File: config.mk
export PLATFORM = ihp-sg13g2
export DESIGN_NAME = alu_share_arb
export DESIGN_NICKNAME = d
export VERILOG_FILES = /design/src/rtl/alu_share_arb.sv
export SDC_FILE = /design/constraint.sdc
export NUM_CORES = 1
export LEC_CHECK = 0
export BUFFER_PORTS_ARGS = -buffer_cell sg13g2_buf_4
export CORE_UTILIZATION = 51
export CTS_BUF_LIST = sg13g2_buf_8
export CTS_CLUSTER_DIAMETER = 120
export DETAILED_ROUTE_END_ITERATION = 16
export PLACE_DENSITY = 0.89
export SYNTH_ARGS = -nofsm -noshare
export SYNTH_HDL_FRONTEND = slang
export SYNTH_SLANG_ARGS = --single-unit
File: constraint.sdc
create_clock -name clk -period 6.2 [get_ports clk]
set_clock_uncertainty 0.15 [all_clocks]
set_input_delay 1.24 -clock clk [delete_from_list [all_inputs] [get_ports clk]]
set_output_delay 1.24 -clock clk [all_outputs]
set_load 0.01 [all_outputs]
File: src/rtl/alu_share_arb.sv
// -----------------------------------------------------------------------------
// alu_share_arb
//
// Shares one combinational ALU between two requesters. One operation is
// accepted at a time over a valid/ready handshake. The operands and control
// code are registered onto the ALU inputs, and the ALU outputs are captured one
// cycle later. The response is then held until the owning requester takes it.
// Opcodes the ALU does not implement are never issued. They complete with
// resp_err set and a zero result.
//
// Parameters
//   WIDTH : operand/result width (must match the ALU)
//   FAIR  : 1 = round-robin between requesters, 0 = requester 0 always wins
//
// Ports
//   clk, reset              : clock (rising edge), async active-high reset
//   req_valid / req_ready   : per-requester request handshake (bit i = req i)
//   req{0,1}_a/_b/_op       : operands and ALU control code per requester
//   resp_valid / resp_ready : per-requester response handshake
//   resp_result/_zero/_err  : response payload shared by both requesters
//   alu_src1/_src2/_cont    : registered ALU inputs
//   alu_result, alu_zero    : ALU outputs (combinational from alu_* inputs)
// -----------------------------------------------------------------------------
module alu_share_arb #(
    parameter int WIDTH = 32,
    parameter bit FAIR  = 1'b1
) (
    input  logic             clk,
    input  logic             reset,
    input  logic [1:0]       req_valid,
    output logic [1:0]       req_ready,
    input  logic [WIDTH-1:0] req0_a,
    input  logic [WIDTH-1:0] req1_a,
    input  logic [WIDTH-1:0] req0_b,
    input  logic [WIDTH-1:0] req1_b,
    input  logic [2:0]       req0_op,
    input  logic [2:0]       req1_op,
    output logic [1:0]       resp_valid,
    input  logic [1:0]       resp_ready,
    output logic [WIDTH-1:0] resp_result,
    output logic             resp_zero,
    output logic             resp_err,
    output logic [WIDTH-1:0] alu_src1,
    output logic [WIDTH-1:0] alu_src2,
    output logic [2:0]       alu_cont,
    input  logic [WIDTH-1:0] alu_result,
    input  logic             alu_zero
);

    typedef enum logic [1:0] {
        S_IDLE = 2'd0,
        S_EXEC = 2'd1,
        S_RESP = 2'd2
    } state_t;

    state_t            r_state;
    state_t            w_next;

    logic              r_rr;
    logic              r_owner;
    logic              r_ill;
    logic [WIDTH-1:0]  r_src1;
    logic [WIDTH-1:0]  r_src2;
    logic [2:0]        r_cont;
    logic [WIDTH-1:0]  r_result;
    logic              r_zero;
    logic              r_err;

    logic              w_grant;
    logic              w_accept;
    logic              w_resp_done;
    logic [2:0]        w_op;
    logic              w_op_ill;
    logic [WIDTH-1:0]  w_a;
    logic [WIDTH-1:0]  w_b;

    // Codes 100/101/110 have no ALU function behind them.
    function automatic logic op_illegal(input logic [2:0] op);
        logic ill;
        case (op)
            3'b100, 3'b101, 3'b110: ill = 1'b1;
            default:                ill = 1'b0;
        endcase
        return ill;
    endfunction

    // Winner selection. With both requesting, the rr pointer decides when
    // fair; otherwise requester 0 has fixed priority. A lone request wins.
    always_comb begin
        w_grant = 1'b0;
        if (req_valid == 2'b11) begin
            w_grant = FAIR ? r_rr : 1'b0;
        end else begin
            w_grant = req_valid[1];
        end
    end

    assign w_accept    = (r_state == S_IDLE) && (req_valid != 2'b00);
    assign w_resp_done = (r_state == S_RESP) && resp_ready[r_owner];

    assign w_op     = w_grant ? req1_op : req0_op;
    assign w_a      = w_grant ? req1_a  : req0_a;
    assign w_b      = w_grant ? req1_b  : req0_b;
    assign w_op_ill = op_illegal(w_op);

    assign req_ready  = w_accept ? (w_grant ? 2'b10 : 2'b01) : 2'b00;
    assign resp_valid = (r_state == S_RESP) ? (r_owner ? 2'b10 : 2'b01) : 2'b00;

    assign resp_result = r_result;
    assign resp_zero   = r_zero;
    assign resp_err    = r_err;
    assign alu_src1    = r_src1;
    assign alu_src2    = r_src2;
    assign alu_cont    = r_cont;

    // State register
    always_ff @(posedge clk or posedge reset) begin
        if (reset) begin
            r_state <= S_IDLE;
        end else begin
            r_state <= w_next;
        end
    end

    // Next-state logic
    always_comb begin
        w_next = r_state;
        case (r_state)
            S_IDLE:  if (w_accept)    w_next = S_EXEC;
            S_EXEC:                   w_next = S_RESP;
            S_RESP:  if (w_resp_done) w_next = S_IDLE;
            default:                  w_next = S_IDLE;
        endcase
    end

    // Accept edge: capture owner and ALU inputs. Exec edge: capture ALU
    // outputs. Response completion: move the round-robin pointer.
    always_ff @(posedge clk or posedge reset) begin
        if (reset) begin
            r_rr     <= 1'b0;
            r_owner  <= 1'b0;
            r_ill    <= 1'b0;
            r_src1   <= '0;
            r_src2   <= '0;
            r_cont   <= 3'b000;
            r_result <= '0;
            r_zero   <= 1'b0;
            r_err    <= 1'b0;
        end else begin
            if (w_accept) begin
                r_owner <= w_grant;
                r_src1  <= w_a;
                r_src2  <= w_b;
                // An illegal code is replaced by a harmless AND so the ALU
                // never sees an undefined control value.
                r_cont  <= w_op_ill ? 3'b000 : w_op;
                r_ill   <= w_op_ill;
            end
            if (r_state == S_EXEC) begin
                r_result <= r_ill ? '0 : alu_result;
                r_zero   <= r_ill ? 1'b0 : alu_zero;
                r_err    <= r_ill;
            end
            if (w_resp_done && FAIR) begin
                r_rr <= ~r_owner;
            end
        end
    end

endmodule

File: ihp-sg13g2_excerpts/config.mk
# From ihp-sg13g2/config.mk (excerpt)
# The design's config.mk overrides what is set with ?=.
export DONT_USE_CELLS += \
sg13g2_lgcp_1 \
sg13g2_sighold \
sg13g2_slgcp_1 \
sg13g2_dfrbp_2
export CORE_MARGIN ?= 17.5
export PLACE_DENSITY ?= 0.65
export MIN_ROUTING_LAYER    ?= Metal2
export MAX_ROUTING_LAYER    ?= Metal5
File: ihp-sg13g2_excerpts/tech.lef
# From ihp-sg13g2/lef/sg13g2_tech.lef (excerpt)
LAYER Metal2
  TYPE ROUTING ;
  DIRECTION VERTICAL ;
  PITCH 0.48 ;
  WIDTH 0.20 ;
END Metal2
LAYER Metal3
  TYPE ROUTING ;
  DIRECTION HORIZONTAL ;
  PITCH 0.42 ;
  WIDTH 0.20 ;
END Metal3
LAYER Metal4
  TYPE ROUTING ;
  DIRECTION VERTICAL ;
  PITCH 0.48 ;
  WIDTH 0.20 ;
END Metal4
LAYER Metal5
  TYPE ROUTING ;
  DIRECTION HORIZONTAL ;
  PITCH 0.42 ;
  WIDTH 0.20 ;
END Metal5
# From ihp-sg13g2/lef/sg13g2_stdcell.lef (excerpt)
SITE CoreSite
  CLASS CORE ;
  SIZE 0.48 BY 3.78 ;
END CoreSite
File: ihp-sg13g2_excerpts/setRC.tcl
# From ihp-sg13g2/setRC.tcl (excerpt)
# Resistance in kohm and capacitance in pF, per um of wire. Final timing uses extracted values instead.
set_layer_rc -layer Metal2 -resistance 2.53519E-03 -capacitance 1.69121E-04
set_layer_rc -layer Metal3 -resistance 1.54329E-03 -capacitance 1.82832E-04
set_layer_rc -layer Metal4 -resistance 6.31424E-04 -capacitance 1.66454E-04
set_layer_rc -layer Metal5 -resistance 6.84051E-04 -capacitance 8.57431E-05
set_wire_rc -signal -resistance 2.07259E-03 -capacitance 1.73072E-04
set_wire_rc -clock -resistance 2.48603E-03 -capacitance 1.44812E-04
File: ihp-sg13g2_excerpts/cells.lib
/* Parts of the Liberty data used for synthesis and timing (excerpt, values as in the source).
   Cells: for some kinds of gate, the type with the most instances after synthesis of the first run.
   It also covers part of the worst setup path after layout of the first run. Some of that path's
   arcs have their delay table, in full. The other tables are samples, cut to their first index
   points. Other cells, attributes and tables are omitted. */
/* ihp-sg13g2/lib/sg13g2_stdcell_typ_1p20V_25C.lib */
library (sg13g2_stdcell_typ_1p20V_25C) {
  delay_model : table_lookup;
  capacitive_load_unit (1,pf);
  leakage_power_unit : "1pW";
  time_unit : "1ns";
  voltage_unit : "1V";
  nom_temperature : 25;
  nom_voltage : 1.2;
  operating_conditions (sg13g2_stdcell_typ_1p20V_25C) {
    process : 1;
    temperature : 25;
    voltage : 1.2;
  }
  power_lut_template (POWER_7x7ds1) {
    variable_1 : input_transition_time;
    variable_2 : total_output_net_capacitance;
  }
  lu_table_template (TIMING_DELAY_7x7ds1) {
    variable_1 : input_net_transition;
    variable_2 : total_output_net_capacitance;
  }
  power_lut_template (passive_POWER_7x1ds1) {
    variable_1 : input_transition_time;
  }
  cell (sg13g2_a22oi_1) {
    area : 10.8486;
    cell_leakage_power : 138.865;
    pin (Y) {
      direction : "output";
      function : "!((A1*A2)+(B1*B2))";
      max_capacitance : 0.3;
    }
    pin (A1) {
      direction : "input";
      capacitance : 0.00310361;
    }
    pin (A2) {
      direction : "input";
      capacitance : 0.00309569;
    }
    pin (B1) {
      direction : "input";
      capacitance : 0.00303787;
    }
    pin (B2) {
      direction : "input";
      capacitance : 0.00301539;
    }
  }
  cell (sg13g2_buf_4) {
    area : 14.5152;
    pin (X) {
      direction : "output";
      function : "A";
      max_capacitance : 1.2;
      timing () {
        related_pin : "A";
        timing_sense : positive_unate;
        timing_type : combinational;
        cell_rise (TIMING_DELAY_7x7ds1) {
          index_1 ("0.0186, 0.0966, 0.174, 0.3294, 0.6408, 1.263, 2.5074");
          index_2 ("0.001, 0.0936, 0.156, 0.2592, 0.432, 0.72, 1.2");
          values ( \
            "0.0708627, 0.146472, 0.190494, 0.262318, 0.382614, 0.582578, 0.915767", \
            "0.112562, 0.189354, 0.233147, 0.305124, 0.425221, 0.625319, 0.958699", \
            "0.142069, 0.221334, 0.264958, 0.336668, 0.456993, 0.657009, 0.989728", \
            "0.186016, 0.270647, 0.313167, 0.384914, 0.504516, 0.704125, 1.03711", \
            "0.250398, 0.343617, 0.387176, 0.458528, 0.576566, 0.774763, 1.10751", \
            "0.343592, 0.452729, 0.497676, 0.567669, 0.685707, 0.882699, 1.21466", \
            "0.476174, 0.609273, 0.659483, 0.731131, 0.84833, 1.04444, 1.3752" \
          );
        }
      }
    }
    pin (A) {
      direction : "input";
      capacitance : 0.00370215;
    }
  }
  cell (sg13g2_dfrbpq_1) {
    area : 48.9888;
    cell_leakage_power : 510.516;
    pin (Q) {
      direction : "output";
      function : "IQ";
      max_capacitance : 0.3;
    }
    pin (CLK) {
      direction : "input";
      capacitance : 0.00276968;
      internal_power () {
        rise_power (passive_POWER_7x1ds1) {
          index_1 ("0.0186, 0.0966, 0.174");
          values ( \
            "0.0110468, 0.0106605, 0.0106869" \
          );
        }
      }
    }
    pin (D) {
      direction : "input";
      capacitance : 0.00141962;
    }
    pin (RESET_B) {
      direction : "input";
      capacitance : 0.00508666;
    }
    ff (IQ,IQN) {
      clear : "RESET_B'";
      clocked_on : "CLK";
      next_state : "D";
    }
  }
  cell (sg13g2_inv_1) {
    area : 5.4432;
    cell_leakage_power : 63.0032;
    pin (Y) {
      direction : "output";
      function : "!(A)";
      max_capacitance : 0.3;
    }
    pin (A) {
      direction : "input";
      capacitance : 0.00286745;
    }
  }
  cell (sg13g2_nor4_2) {
    area : 21.7728;
    pin (Y) {
      direction : "output";
      function : "!(A+B+C+D)";
      max_capacitance : 0.6;
      timing () {
        related_pin : "A";
        timing_sense : negative_unate;
        timing_type : combinational;
        cell_rise (TIMING_DELAY_7x7ds1) {
          index_1 ("0.0186, 0.0966, 0.174, 0.3294, 0.6408, 1.263, 2.5074");
          index_2 ("0.001, 0.0468, 0.078, 0.1296, 0.216, 0.36, 0.6");
          values ( \
            "0.111204, 0.386114, 0.570494, 0.875226, 1.38517, 2.23498, 3.65122", \
            "0.13666, 0.41212, 0.597162, 0.9026, 1.41326, 2.26325, 3.67965", \
            "0.153314, 0.431654, 0.616906, 0.92241, 1.43355, 2.28362, 3.69974", \
            "0.175937, 0.465974, 0.651832, 0.95763, 1.47227, 2.31937, 3.73643", \
            "0.202236, 0.523651, 0.715443, 1.02435, 1.53574, 2.3867, 3.80406", \
            "0.226634, 0.61119, 0.819002, 1.14323, 1.66535, 2.51877, 3.93516", \
            "0.251214, 0.738489, 0.981652, 1.3404, 1.89618, 2.77534, 4.20275" \
          );
        }
      }
    }
    pin (A) {
      direction : "input";
      capacitance : 0.00575888;
    }
    pin (B) {
      direction : "input";
      capacitance : 0.00571716;
    }
    pin (C) {
      direction : "input";
      capacitance : 0.00567206;
    }
    pin (D) {
      direction : "input";
      capacitance : 0.00553397;
    }
  }
  cell (sg13g2_o21ai_1) {
    area : 9.072;
    cell_leakage_power : 126.64;
    pin (Y) {
      direction : "output";
      function : "!((A1+A2)*B1)";
      max_capacitance : 0.3;
      internal_power () {
        related_pin : "B1";
        rise_power (POWER_7x7ds1) {
          index_1 ("0.0186, 0.0966");
          index_2 ("0.001, 0.0234");
          values ( \
            "0.00172614, 0.00224959", \
            "0.00156982, 0.00200902" \
          );
        }
      }
    }
    pin (A1) {
      direction : "input";
      capacitance : 0.00337155;
    }
    pin (A2) {
      direction : "input";
      capacitance : 0.0033406;
    }
    pin (B1) {
      direction : "input";
      capacitance : 0.00320963;
    }
  }
}
Cells and area after synthesis of the first run, for the excerpt's cell types
Instances and area: dfrbpq_1 (count 106, area 5192.8 um2); o21ai_1 (count 97, area 880.0 um2); inv_1 (count 60, area 326.6 um2); a22oi_1 (count 55, area 596.7 um2); buf_4 (count 4, area 58.1 um2); nor4_2 (count 1, area 21.8 um2); other types (17) (count 141, area 1600.3 um2); total (count 464, area 8676.2 um2).

Worst setup path after layout of the first run, arc by arc
With extracted wires. A load is pins plus wire; the timer also models wire resistance, so a delay can differ from the table's value at that load.

Kind: in2out. Input arrival: 1.2400 ns.

Arcs: buf_4 (arc A to X, transitions rise to rise, input wire delay 0.0001 ns, input slew 0.0002 ns, output load 0.0196 pF, arc delay 0.0761 ns); inv_1 (arc A to Y, transitions rise to fall, input wire delay 0.0002 ns, input slew 0.0350 ns, output load 0.0109 pF, arc delay 0.0496 ns); nor4_2 (arc A to Y, transitions fall to rise, input wire delay 0.0000 ns, input slew 0.0416 ns, output load 0.0348 pF, arc delay 0.3217 ns); buf_4 (arc A to X, transitions rise to rise, input wire delay 0.0003 ns, input slew 0.3399 ns, output load 0.0126 pF, arc delay 0.1988 ns).

Arrival: 1.8869 ns. Data required time: 4.8100 ns. Setup slack: 2.9231 ns.

==> run_results.csv, run 1 <==
group,metric,value,unit
critical_path,timing.critical_path.max_delay_family,"buffers and inverters",
floorplan,die_h,165,um
place,dpl_worst_slack,2.92,ns
synth,synth.lib_cells_used.distinct,23,
drt,via_per_inst,5.83,
drt,post_drt_wl_per_cell,31.5,um
global_route,grt-ovfl-total,0,
place,port_buffers,277,
cts,maximum_count_of_clock_buffers_along_a_single_path,2,
job,max_cap_violations,0,
drt,postRouteWirelength,25.0,mm
place,dp_cells,770,
place,globalplace.congestion,0.622,
finish,final-instance-count-excl-fill,793,
floorplan,dieWidth,165,um
synth,synth_top_area_cell,"sg13g2_dfrbpq_1",
sta,rsz0062_at_grt,"false",
floorplan,fp.dieArea,27400,um2
critical_path,worst-path-buf-inv,3,
sta,post-route-min-period,3.28,ns
synth,synthesized_area_fraction_occupied_by_ao_oa_aoi_and_oai_cells,17.4,%
drt,highest_layer,"Metal5",
synth,synthSimpleGateAreaFrac,8.45,%
power,ir_worst_vdd,6.29,mV
critical_path,cp_data_required_time,4.81,ns
global_route,grt_start_max_net_pins,17,
synth,synth.top_cells.by_count,"sg13g2_dfrbpq_1, sg13g2_o21ai_1, sg13g2_inv_1, sg13g2_a22oi_1, sg13g2_nand2_1",
global_route,number_of_global_route_vias_before_repair,4775,
synth,synthCells,464,
hold_path,hold_class,"reg -> reg",
outcome,failed_checks,"fanout limit",
sta,final.hold.worst_slack,0.139,ns
floorplan,fp-row-count,34,
power,power_total,2.89,mW
synth,postSynth.topFlopCell,"sg13g2_dfrbpq_1",
critical_path,timing.critical_path.slowest_cell_delay,0.32,ns
global_route,grt_pass1_wl,36.1,mm
finish,post_route_cells_drive_above_1_share,38.0,%
finish,diodes,0,
drt,antenna_left,0,
cts,ctsHtreeMaxLevel,4,
finish,postLayoutCoreUtil,78.5,%
drt,num_vias,4624,
finish,final_net_count,962,
floorplan,initial_utilization,51.9,%
synth,nets_in_the_synthesized_netlist,637,
synth,yosysSeqAreaShare,59.9,%
cts,cts.repair.resized,0,
sta,drv_fanout,1,
sta,setup-violations-final,0,
critical_path,critical-path-slowest-cell,"sg13g2_nor4_2",
critical_path,crit_arrival,1.89,ns
cts,post_cts_setup_repair_bufs,0,
drt,metal3_wirelength,9.96,mm
critical_path,most_frequent_cell_on_the_critical_path,"sg13g2_buf_4",
cts,clk_sinks,106,
synth,synth_xor_xnor_area_share,0,%
floorplan,core-area,16700,um2
sta,final.setup.worst_slack,2.92,ns
cts,clock_latency,0.23,ns
sta,timing_hold_violations_final,0,
sta,fmaxAchievable,0.305,GHz
synth,synth_area,8680,um2
outcome,outcome,"finished, violations left",
drt,wl_metal2,13.9,mm
critical_path,worstSetupPathType,"in -> out",
cts,clk_transition_reported_paths,0.03,ns
sta,report.final.slew_viol_count,0,
cts,cts.root.buffer_cell,"sg13g2_buf_8",
global_route,track_usage,12.1,%
drt,first_pass_iters,4,
place,dpl_cell_area,12700,um2
critical_path,timing.critical_path.to_type,"output port",
synth,synth.area.mux_share,5.31,%
critical_path,critPathMaxFanout,8,
place,dp_hpwl,21.3,mm
cts,clock_tree_from_tritoncts,"done",
synth,synth_seq_cells,106,
synth,post_synth_main_area_contributors,"sg13g2_dfrbpq_1, sg13g2_o21ai_1, sg13g2_a22oi_1, sg13g2_mux2_1, sg13g2_inv_1",
power,power_density,220,nW/um2
power,power_leakage,360,nW
synth,synth_comb_area_leader,"compound AO/OA/AOI/OAI gates",
critical_path,cp_cell_sequence,"buf_4 > inv_1 > nor4_2 > buf_4",
finish,final_cell_area,13100,um2
sta,slew_headroom,86.4,%
floorplan,tapcell.inserted,0,
critical_path,critical_path.startpoint_type,"input pin",
synth,yosysMostFrequentCell,"sg13g2_dfrbpq_1",
drt,drt_iter0_drc,268,
synth,avg_inst_size_synth,18.7,um2
drt,wl_metal4,1.12,mm
sta,max_slew.worst_pin.slew,0.340,ns
global_route,grt_antenna_before_repair,0,
cts,numCtsBuffers,17,
synth,yosys_warnings,1,
sta,period_share,52.9,%
synth,synthDominantCellAreaShare,59.9,%
sta,setup_tns,0,ns
finish,areaGrowthSynthToFinish,51.2,%
cts,ctsHoldBuffers,0,
floorplan,ios,278,
drt,drcViolationCount,0,
## layer usage
layer   GRT usage, %  vias up
Metal1             -     2324
Metal2          33.3     2148
Metal3          16.8      150
Metal4         0.152        2
Metal5             0        -
## tightest hold or removal path, stage by stage, from the launching register on
cell and delay [ns]:
sg13g2_dfrbpq_1 0.18, sg13g2_nand2_1 0.04, sg13g2_o21ai_1 0.04
## area by class of cell
type | count | area, um2
Clock inverter | 6 | 32.7
Clock buffer | 17 | 401
Multi-Input combinational cell | 266 | 2700
Inverter | 60 | 327
Fill cell | 645 | 3600
Sequential cell | 106 | 5190
Timing Repair Buffer | 338 | 4460
## report_power, final
group | total (mW) | internal [mW] | switching [mW]
registers | 1.50 | 1.37 | 0.130
logic | 1.02 | 0.537 | 0.483
clock network | 0.366 | 0.203 | 0.162
total | 2.89 | 2.11 | 0.776
## cell usage in the layout (no fill, tap or decap), types with 17 or more instances in the layout
cell,count
sg13g2_a22oi_1,55
sg13g2_buf_1,61
sg13g2_buf_4,277
sg13g2_buf_8,17
sg13g2_dfrbpq_1,106
sg13g2_inv_1,66
sg13g2_mux2_1,21
sg13g2_nand2_1,39
sg13g2_nand2b_1,35
sg13g2_o21ai_1,97
## registers in the layout, indices dropped and copies added (netlist names)
name         flops
r_state          2
alu_src2        32
resp_err         1
alu_cont         3
alu_src1        32
resp_zero        1
r_rr             1
r_ill            1
r_owner          1
resp_result     32
## path summary, 6_finish.rpt
kind	start	to	slack [ns]	cells after the start
setup / recovery	req_valid[1]	req_ready[1]	2.92	4
hold / removal	resp_result[16]$_DFFE_PP0P_	resp_result[16]$_DFFE_PP0P_	0.14	2
setup reg to reg	r_state[0]$_DFFE_PP0P_	alu_src2[23]$_DFFE_PP0P_	4.27	8
hold reg to reg	resp_result[16]$_DFFE_PP0P_	resp_result[16]$_DFFE_PP0P_	0.14	2
max in group asynchronous	reset	alu_src2[18]$_DFFE_PP0P_	3.82	6
min in group asynchronous	reset	alu_src1[29]$_DFFE_PP0P_	1.20	2
## cells by family (layout without fill, tap and decap cells)
group           count (synthesis)  after routing
compound gates                155            155
simple gates                   86             86
mux                            25             25
flops                         106            106
buf+inv                        92            421
(Power assumes the default switching activity.)
==> inputs of run 2 (changes only) <==
CORE_UTILIZATION = 48   (was 51)
PLACE_DENSITY = 0.84   (was 0.89)
clock period = 3.3 ns   (was 6.2 ns; I/O delays follow)
==> run 2 against run 1 <==
The run still ends with fanout limit unresolved. Cell area unchanged. First-iteration DRC count fell by 14%. Flip-flop and latch count unchanged. Critical path depth stayed put. Die area rose by 4.9%. Critical path type unchanged. Register-to-register slack worse by 2.6 ns. Clock-buffer cell count is the same. Non-clock buffer count unchanged. Utilization is 4.4 points lower. Clock power grew 88%. Worst hold slack is essentially flat. Combinational power grew 85%.
==> run_results.csv, run 2 (synthesis results as in run 1) <==
group,metric,value,unit
global_route,grt-busiest-layer,"Metal2",
power,power_switching_share,26.3,%
cts,cts.root.buffer_cell,"sg13g2_buf_8",
finish,final_net_count,962,
finish,layout_common_cells,"sg13g2_buf_4, sg13g2_dfrbpq_1, sg13g2_o21ai_1",
cts,post_cts_setup_repair_bufs,0,
place,dp_hpwl,20.7,mm
finish,areaGrowthSynthToFinish,51.2,%
critical_path,critPathMaxFanout,7,
job,max_cap_violations,0,
cts,clk_transition_reported_paths,0.03,ns
cts,ctsHoldBuffers,0,
floorplan,fp.dieArea,28700,um2
power,cellInternalPower,3.97,mW
global_route,grt_pass1_wl,35.3,mm
drt,drt_iter0_drc,230,
sta,final.setup.worst_slack,1.13,ns
hold_path,hold_class,"reg -> reg",
power,ir_worst_vdd,7.70,mV
global_route,grt_start_max_net_pins,17,
global_route,grt.metal4_usage,0.302,%
drt,via_per_inst,5.77,
global_route,track_usage,11.1,%
place,globalplace.congestion,0.605,
critical_path,critical_path.startpoint_type,"input pin",
drt,num_vias,4574,
cts,cts.repair.resized,0,
outcome,failed_checks,"fanout limit",
sta,setup_tns,0,ns
power,power_leakage,415,nW
floorplan,dieWidth,169,um
power,share_comb_of_total_power,35.0,%
global_route,groute.layer.metal2.usage,29.8,%
cts,clk_sinks,106,
global_route,grt-ovfl-total,0,
sta,timing_hold_violations_final,0,
power,total_net_switching_power,1.42,mW
place,dpl_worst_slack,1.07,ns
drt,antenna_left,0,
drt,post_drt_wl_per_cell,30.5,um
drt,first_pass_iters,5,
sta,max_slew.worst_pin.slew,0.393,ns
critical_path,cp_data_required_time,2.49,ns
drt,postRouteWirelength,24.2,mm
finish,post_route_cells_drive_above_1_share,38.0,%
power,power_frac_seq,52.2,%
cts,clock_tree_from_tritoncts,"done",
floorplan,tapcell.inserted,0,
outcome,outcome,"finished, violations left",
critical_path,crit_arrival,1.36,ns
global_route,number_of_global_route_vias_before_repair,4635,
global_route,global_route_metal3_utilization,15.9,%
sta,report.final.slew_viol_count,0,
drt,drcViolationCount,0,
floorplan,core-area,17700,um2
power,power_density,410,nW/um2
finish,layout_commonest_cell,"sg13g2_buf_4",
finish,fillCellCount,750,
sta,period_share,65.8,%
cts,numCtsBuffers,17,
sta,rsz0062_at_grt,"false",
cts,ctsHtreeMaxLevel,4,
power,clock_power_share,12.8,%
critical_path,timing.critical_path.to_type,"output port",
finish,postLayoutCoreUtil,74.1,%
sta,final.hold.worst_slack,0.139,ns
sta,slew_headroom,84.3,%
floorplan,initial_utilization,49.0,%
cts,maximum_count_of_clock_buffers_along_a_single_path,2,
finish,diodes,0,
critical_path,worstSetupPathType,"in -> out",
sta,drv_fanout,1,
cts,clock_latency,0.22,ns
floorplan,ios,278,
sta,setup-violations-final,0,
floorplan,fp-row-count,35,
global_route,grt_antenna_before_repair,0,
sta,fmaxAchievable,0.461,GHz
sta,post-route-min-period,2.17,ns
floorplan,die_h,169,um
place,port_buffers,277,
run 2: cell counts in the layout (fill, tap and decap cells not counted):
Identical to the previous run, type by type.
run 2: per-stage QoR:
| stage | std cells | power (mW) | area (um2) |
|---|---|---|---|
| finish | 793 | 5.38 | 13100 |
| global placement | 770 | 4.65 | 12700 |
| detailed placement | 770 | 4.72 | 12700 |
| global route | 793 | 5.65 | 13100 |
| CTS | 793 | 5.42 | 13100 |
| floorplan | 464 | 3.72 | 8680 |
run 2: critical path: stages:
cell and delay, ns:
sg13g2_buf_4 0.08, sg13g2_inv_1 0.05, sg13g2_nor4_2 0.36, sg13g2_buf_4 0.21
run 2: power groups by stage:
stage | combinational (mW) | clock [mW] | sequential (mW)
after floorplan | 0.842 | 0 | 2.88
after global placement | 1.84 | 0 | 2.81
after detailed placement | 1.90 | 0 | 2.82
after CTS | 1.90 | 0.700 | 2.81
after global routing | 2.05 | 0.740 | 2.86
final | 1.89 | 0.688 | 2.81
run 2: layout make-up:
class	count	area (um2)	share of cell area, %
flip-flops and latches	106	5190	39.6
repair buffers	338	4460	34.0
multi-input cells	266	2700	20.6
clock buffers	17	401	3.06
inverters	60	327	2.49
clock inverters	6	32.7	0.249
run 2: path summary, 6_finish.rpt:
path | slack [ns] | start | cells past startpoint | to
max | 1.13 | req_valid[1] | 4 | req_ready[1]
min | 0.14 | resp_result[19]$_DFFE_PP0P_ | 2 | resp_result[19]$_DFFE_PP0P_
max reg2reg | 1.62 | r_rr$_DFFE_PP0P_ | 7 | alu_src1[1]$_DFFE_PP0P_
min reg2reg | 0.14 | resp_result[19]$_DFFE_PP0P_ | 2 | resp_result[19]$_DFFE_PP0P_
max in group asynchronous | 1.68 | reset | 5 | alu_src1[29]$_DFFE_PP0P_
min in group asynchronous | 0.60 | reset | 2 | alu_src1[0]$_DFFE_PP0P_
run 2: routing by layer:
| layer | routed length (um) | share of wire [%] |
|---|---|---|
| Metal5 | 0 | 0 |
| Metal4 | 1050 | 4.3 |
| Metal3 | 9900 | 41 |
| Metal2 | 13200 | 55 |
==> inputs of run 3 (changes only) <==
ABC_AREA = 1   (was default)
CORE_UTILIZATION = 43   (was 48)
PLACE_DENSITY = 0.8   (was 0.84)
clock period = 1.8 ns   (was 3.3 ns; I/O delays follow)
==> run 3 against run 2 <==
Non-clock buffer count up 7. Worst hold slack better by 0.0071 ns. Largest cell class unchanged. The flow still finishes with violations (fanout limit). Routed wire length up 3.0%.
==> run_results.csv, run 3 <==
group,metric,value,unit
finish,postLayoutCoreUtil,69.5,%
critical_path,startpoint,"r_state[1]$_DFFE_PP0P_",
floorplan,die_h,175,um
cts,post_cts_setup_repair_bufs,0,
synth,synth.area.mux_share,0,%
global_route,number_of_global_route_vias_before_repair,5050,
sta,final.hold.worst_slack,0.146,ns
synth,synthCells,528,
power,power_density,737,nW/um2
job,max_cap_violations,0,
drt,via_per_inst,5.35,
floorplan,initial_utilization,44.6,%
cts,ctsHtreeMaxLevel,4,
critical_path,ff2ff_setup_slack,0.34,ns
synth,post_synth_main_area_contributors,"sg13g2_dfrbpq_1, sg13g2_nand2_1, sg13g2_o21ai_1, sg13g2_nand3_1, sg13g2_inv_1",
cts,ctsHoldBuffers,0,
finish,final_net_count,1037,
critical_path,crit_arrival,0.98,ns
critical_path,timing.critical_path.slowest_cell_delay,0.21,ns
power,ir_worst_vdd,7.86,mV
cts,clock_latency,0.23,ns
synth,synthesized_area_fraction_occupied_by_ao_oa_aoi_and_oai_cells,9.63,%
sta,timing_hold_violations_final,0,
finish,post_route_cells_drive_above_1_share,35.3,%
power,power_frac_seq,52.9,%
outcome,failed_checks,"fanout limit",
synth,synth.lib_cells_used.distinct,16,
synth,yosys_warnings,1,
critical_path,critPathMaxFanout,5,
cts,cts.root.buffer_cell,"sg13g2_buf_8",
hold_path,hold_class,"reg -> reg",
finish,diodes,0,
critical_path,r2r.worst_path.cells,8,
critical_path,timing.critical_path.max_delay_family,"buffers and inverters",
critical_path,critical-path-slowest-cell,"sg13g2_dfrbpq_1",
finish,fillCellCount,872,
cts,clk_sinks,106,
global_route,grt_start_max_net_pins,17,
drt,antenna_left,0,
sta,drv_fanout,1,
place,dp_hpwl,21.4,mm
synth,synthDominantCellAreaShare,61.3,%
sta,setup_tns,0,ns
synth,postSynth.topFlopCell,"sg13g2_dfrbpq_1",
power,total_net_switching_power,2.60,mW
critical_path,reg2reg_to,"alu_src1[12]$_DFFE_PP0P_",
place,globalplace.congestion,0.645,
sta,slew_headroom,90.0,%
synth,synth_seq_cells,106,
cts,cts.repair.resized,0,
power,power_leakage,485,nW
power,cellInternalPower,7.12,mW
critical_path,critical_path.startpoint_type,"flip-flop",
global_route,track_usage,10.9,%
finish,layout_common_cells,"sg13g2_buf_4, sg13g2_nand2_1, sg13g2_dfrbpq_1",
drt,post_drt_wl_per_cell,28.7,um
synth,synth_top_area_cell,"sg13g2_dfrbpq_1",
floorplan,dieWidth,175,um
critical_path,cp_cell_sequence,"nor2_1 > o21ai_1 > buf_1 > nor2_2 > buf_4",
sta,period_share,82.9,%
synth,synth.top_cells.by_count,"sg13g2_nand2_1, sg13g2_dfrbpq_1, sg13g2_o21ai_1, sg13g2_inv_1, sg13g2_nand3_1",
drt,num_vias,4642,
place,dpl_cell_area,12800,um2
synth,yosysMostFrequentCell,"sg13g2_nand2_1",
finish,areaGrowthSynthToFinish,55.9,%
power,clock_power_share,13.0,%
floorplan,fp-row-count,36,
floorplan,ios,278,
critical_path,worst-path-buf-inv,2,
sta,post-route-min-period,1.49,ns
cts,numCtsBuffers,17,
sta,max_slew.worst_pin.slew,0.251,ns
sta,setup-violations-final,0,
power,share_comb_of_total_power,34.0,%
drt,first_pass_iters,4,
drt,drcViolationCount,0,
floorplan,tapcell.inserted,0,
synth,avg_inst_size_synth,16.0,um2
finish,final_cell_area,13200,um2
power,power_switching_share,26.8,%
finish,register_area,5190,um2
cts,maximum_count_of_clock_buffers_along_a_single_path,2,
synth,synth_area,8470,um2
sta,report.final.slew_viol_count,0,
floorplan,fp.dieArea,30700,um2
synth,synthSimpleGateAreaFrac,22.7,%
cts,clk_transition_reported_paths,0.03,ns
synth,nets_in_the_synthesized_netlist,701,
critical_path,beginning_of_the_worst_register_to_register_path,"r_state[1]$_DFFE_PP0P_",
critical_path,worstSetupPathType,"reg -> out",
synth,synth_xor_xnor_area_share,0,%
outcome,outcome,"finished, violations left",
critical_path,cp_data_required_time,1.29,ns
sta,rsz0062_at_grt,"false",
place,port_buffers,277,
global_route,grt_pass1_wl,37.2,mm
critical_path,timing.critical_path.to,"req_ready[0]",
global_route,grt_antenna_before_repair,0,
synth,yosysSeqAreaShare,61.3,%
finish,multi_input_gate_area,2740,um2
drt,drt_iter0_drc,250,
cts,clock_tree_from_tritoncts,"done",
sta,fmaxAchievable,0.671,GHz
drt,postRouteWirelength,24.9,mm
critical_path,cp.depth,5,
critical_path,timing.critical_path.to_type,"output port",
synth,synth_comb_area_leader,"simple AND/OR/NAND/NOR gates",
global_route,grt-ovfl-total,0,
floorplan,core-area,19000,um2
finish,layout_commonest_cell,"sg13g2_buf_4",
run 3: cell types whose count changed after synthesis, sizes merged, moves of 3 or more:
cell,previous run,this run
nand3,2,46
nand2,39,187
nor2,2,15
mux2,25,0
o21ai,97,70
nand2b,36,0
buf,32,28
a22oi,55,13
inv,60,57
run 3: worst register-to-register path, stage delays in order (launching register included):
cell and delay (ns):
sg13g2_dfrbpq_1 0.21, sg13g2_nor2_1 0.10, sg13g2_o21ai_1 0.12, sg13g2_nor2_1 0.13
sg13g2_buf_2 0.17, sg13g2_buf_1 0.14, sg13g2_buf_1 0.16, sg13g2_nand2_1 0.09
sg13g2_nand3_1 0.06
run 3: cells by family (layout without fill, tap and decap cells):
group | after synthesis | count (layout)
and+or+nand+nor | 250 | 250
AOI/OAI and AO/OA | 87 | 87
DFF | 106 | 106
buffers and inverters | 85 | 425
run 3: metrics by stage:
stage	setup WS (ns)	total power, mW	std cells
floorplan	0.154	6.42	528
global placement	0.265	8.37	845
detailed placement	0.174	8.49	845
CTS	0.284	9.78	868
global route	0.196	10.2	868
finish	0.309	9.73	868
run 3: cell type report:
type	count	share of cell area, %
flip-flops and latches	106	39.3
repair buffers	345	34.3
multi-input cells	337	20.8
clock buffers	17	3.04
inverters	57	2.36
clock inverters	6	0.247
run 3: how the worst min path moves through the flow:
stage | cells past startpoint | slack [ns] | from | end
2_1_floorplan | 2 | 0.13 | r_ill$_DFFE_PP0P_ | r_ill$_DFFE_PP0P_
3_3_place_gp | 2 | 0.13 | alu_src1[24]$_DFFE_PP0P_ | alu_src1[24]$_DFFE_PP0P_
3_5_place_dp | 2 | 0.14 | alu_src1[28]$_DFFE_PP0P_ | alu_src1[28]$_DFFE_PP0P_
4_1_cts | 3 | 0.13 | alu_result[5] | resp_result[5]$_DFFE_PP0P_
5_1_grt | 3 | 0.13 | alu_result[5] | resp_result[5]$_DFFE_PP0P_
6_report | 2 | 0.15 | alu_src1[28]$_DFFE_PP0P_ | alu_src1[28]$_DFFE_PP0P_
run 3: power by group through the flow:
| stage | combinational, mW | clock (mW) | sequential (mW) |
|---|---|---|---|
| floorplan | 1.16 | 0 | 5.26 |
| CTS | 3.33 | 1.29 | 5.16 |
| finish | 3.31 | 1.27 | 5.15 |
| global placement | 3.24 | 0 | 5.13 |
| global route | 3.61 | 1.37 | 5.24 |
| detailed placement | 3.32 | 0 | 5.17 |
run 3: routing by layer:
metal | global-route usage [%] | up-vias | wire length [um]
Metal2 | 25.4 | 2119 | 12200
Metal3 | 18.7 | 80 | 12300
Metal4 | 0 | 2 | 394
Metal1 | - | 2441 | -
Metal5 | 0 | - | 0
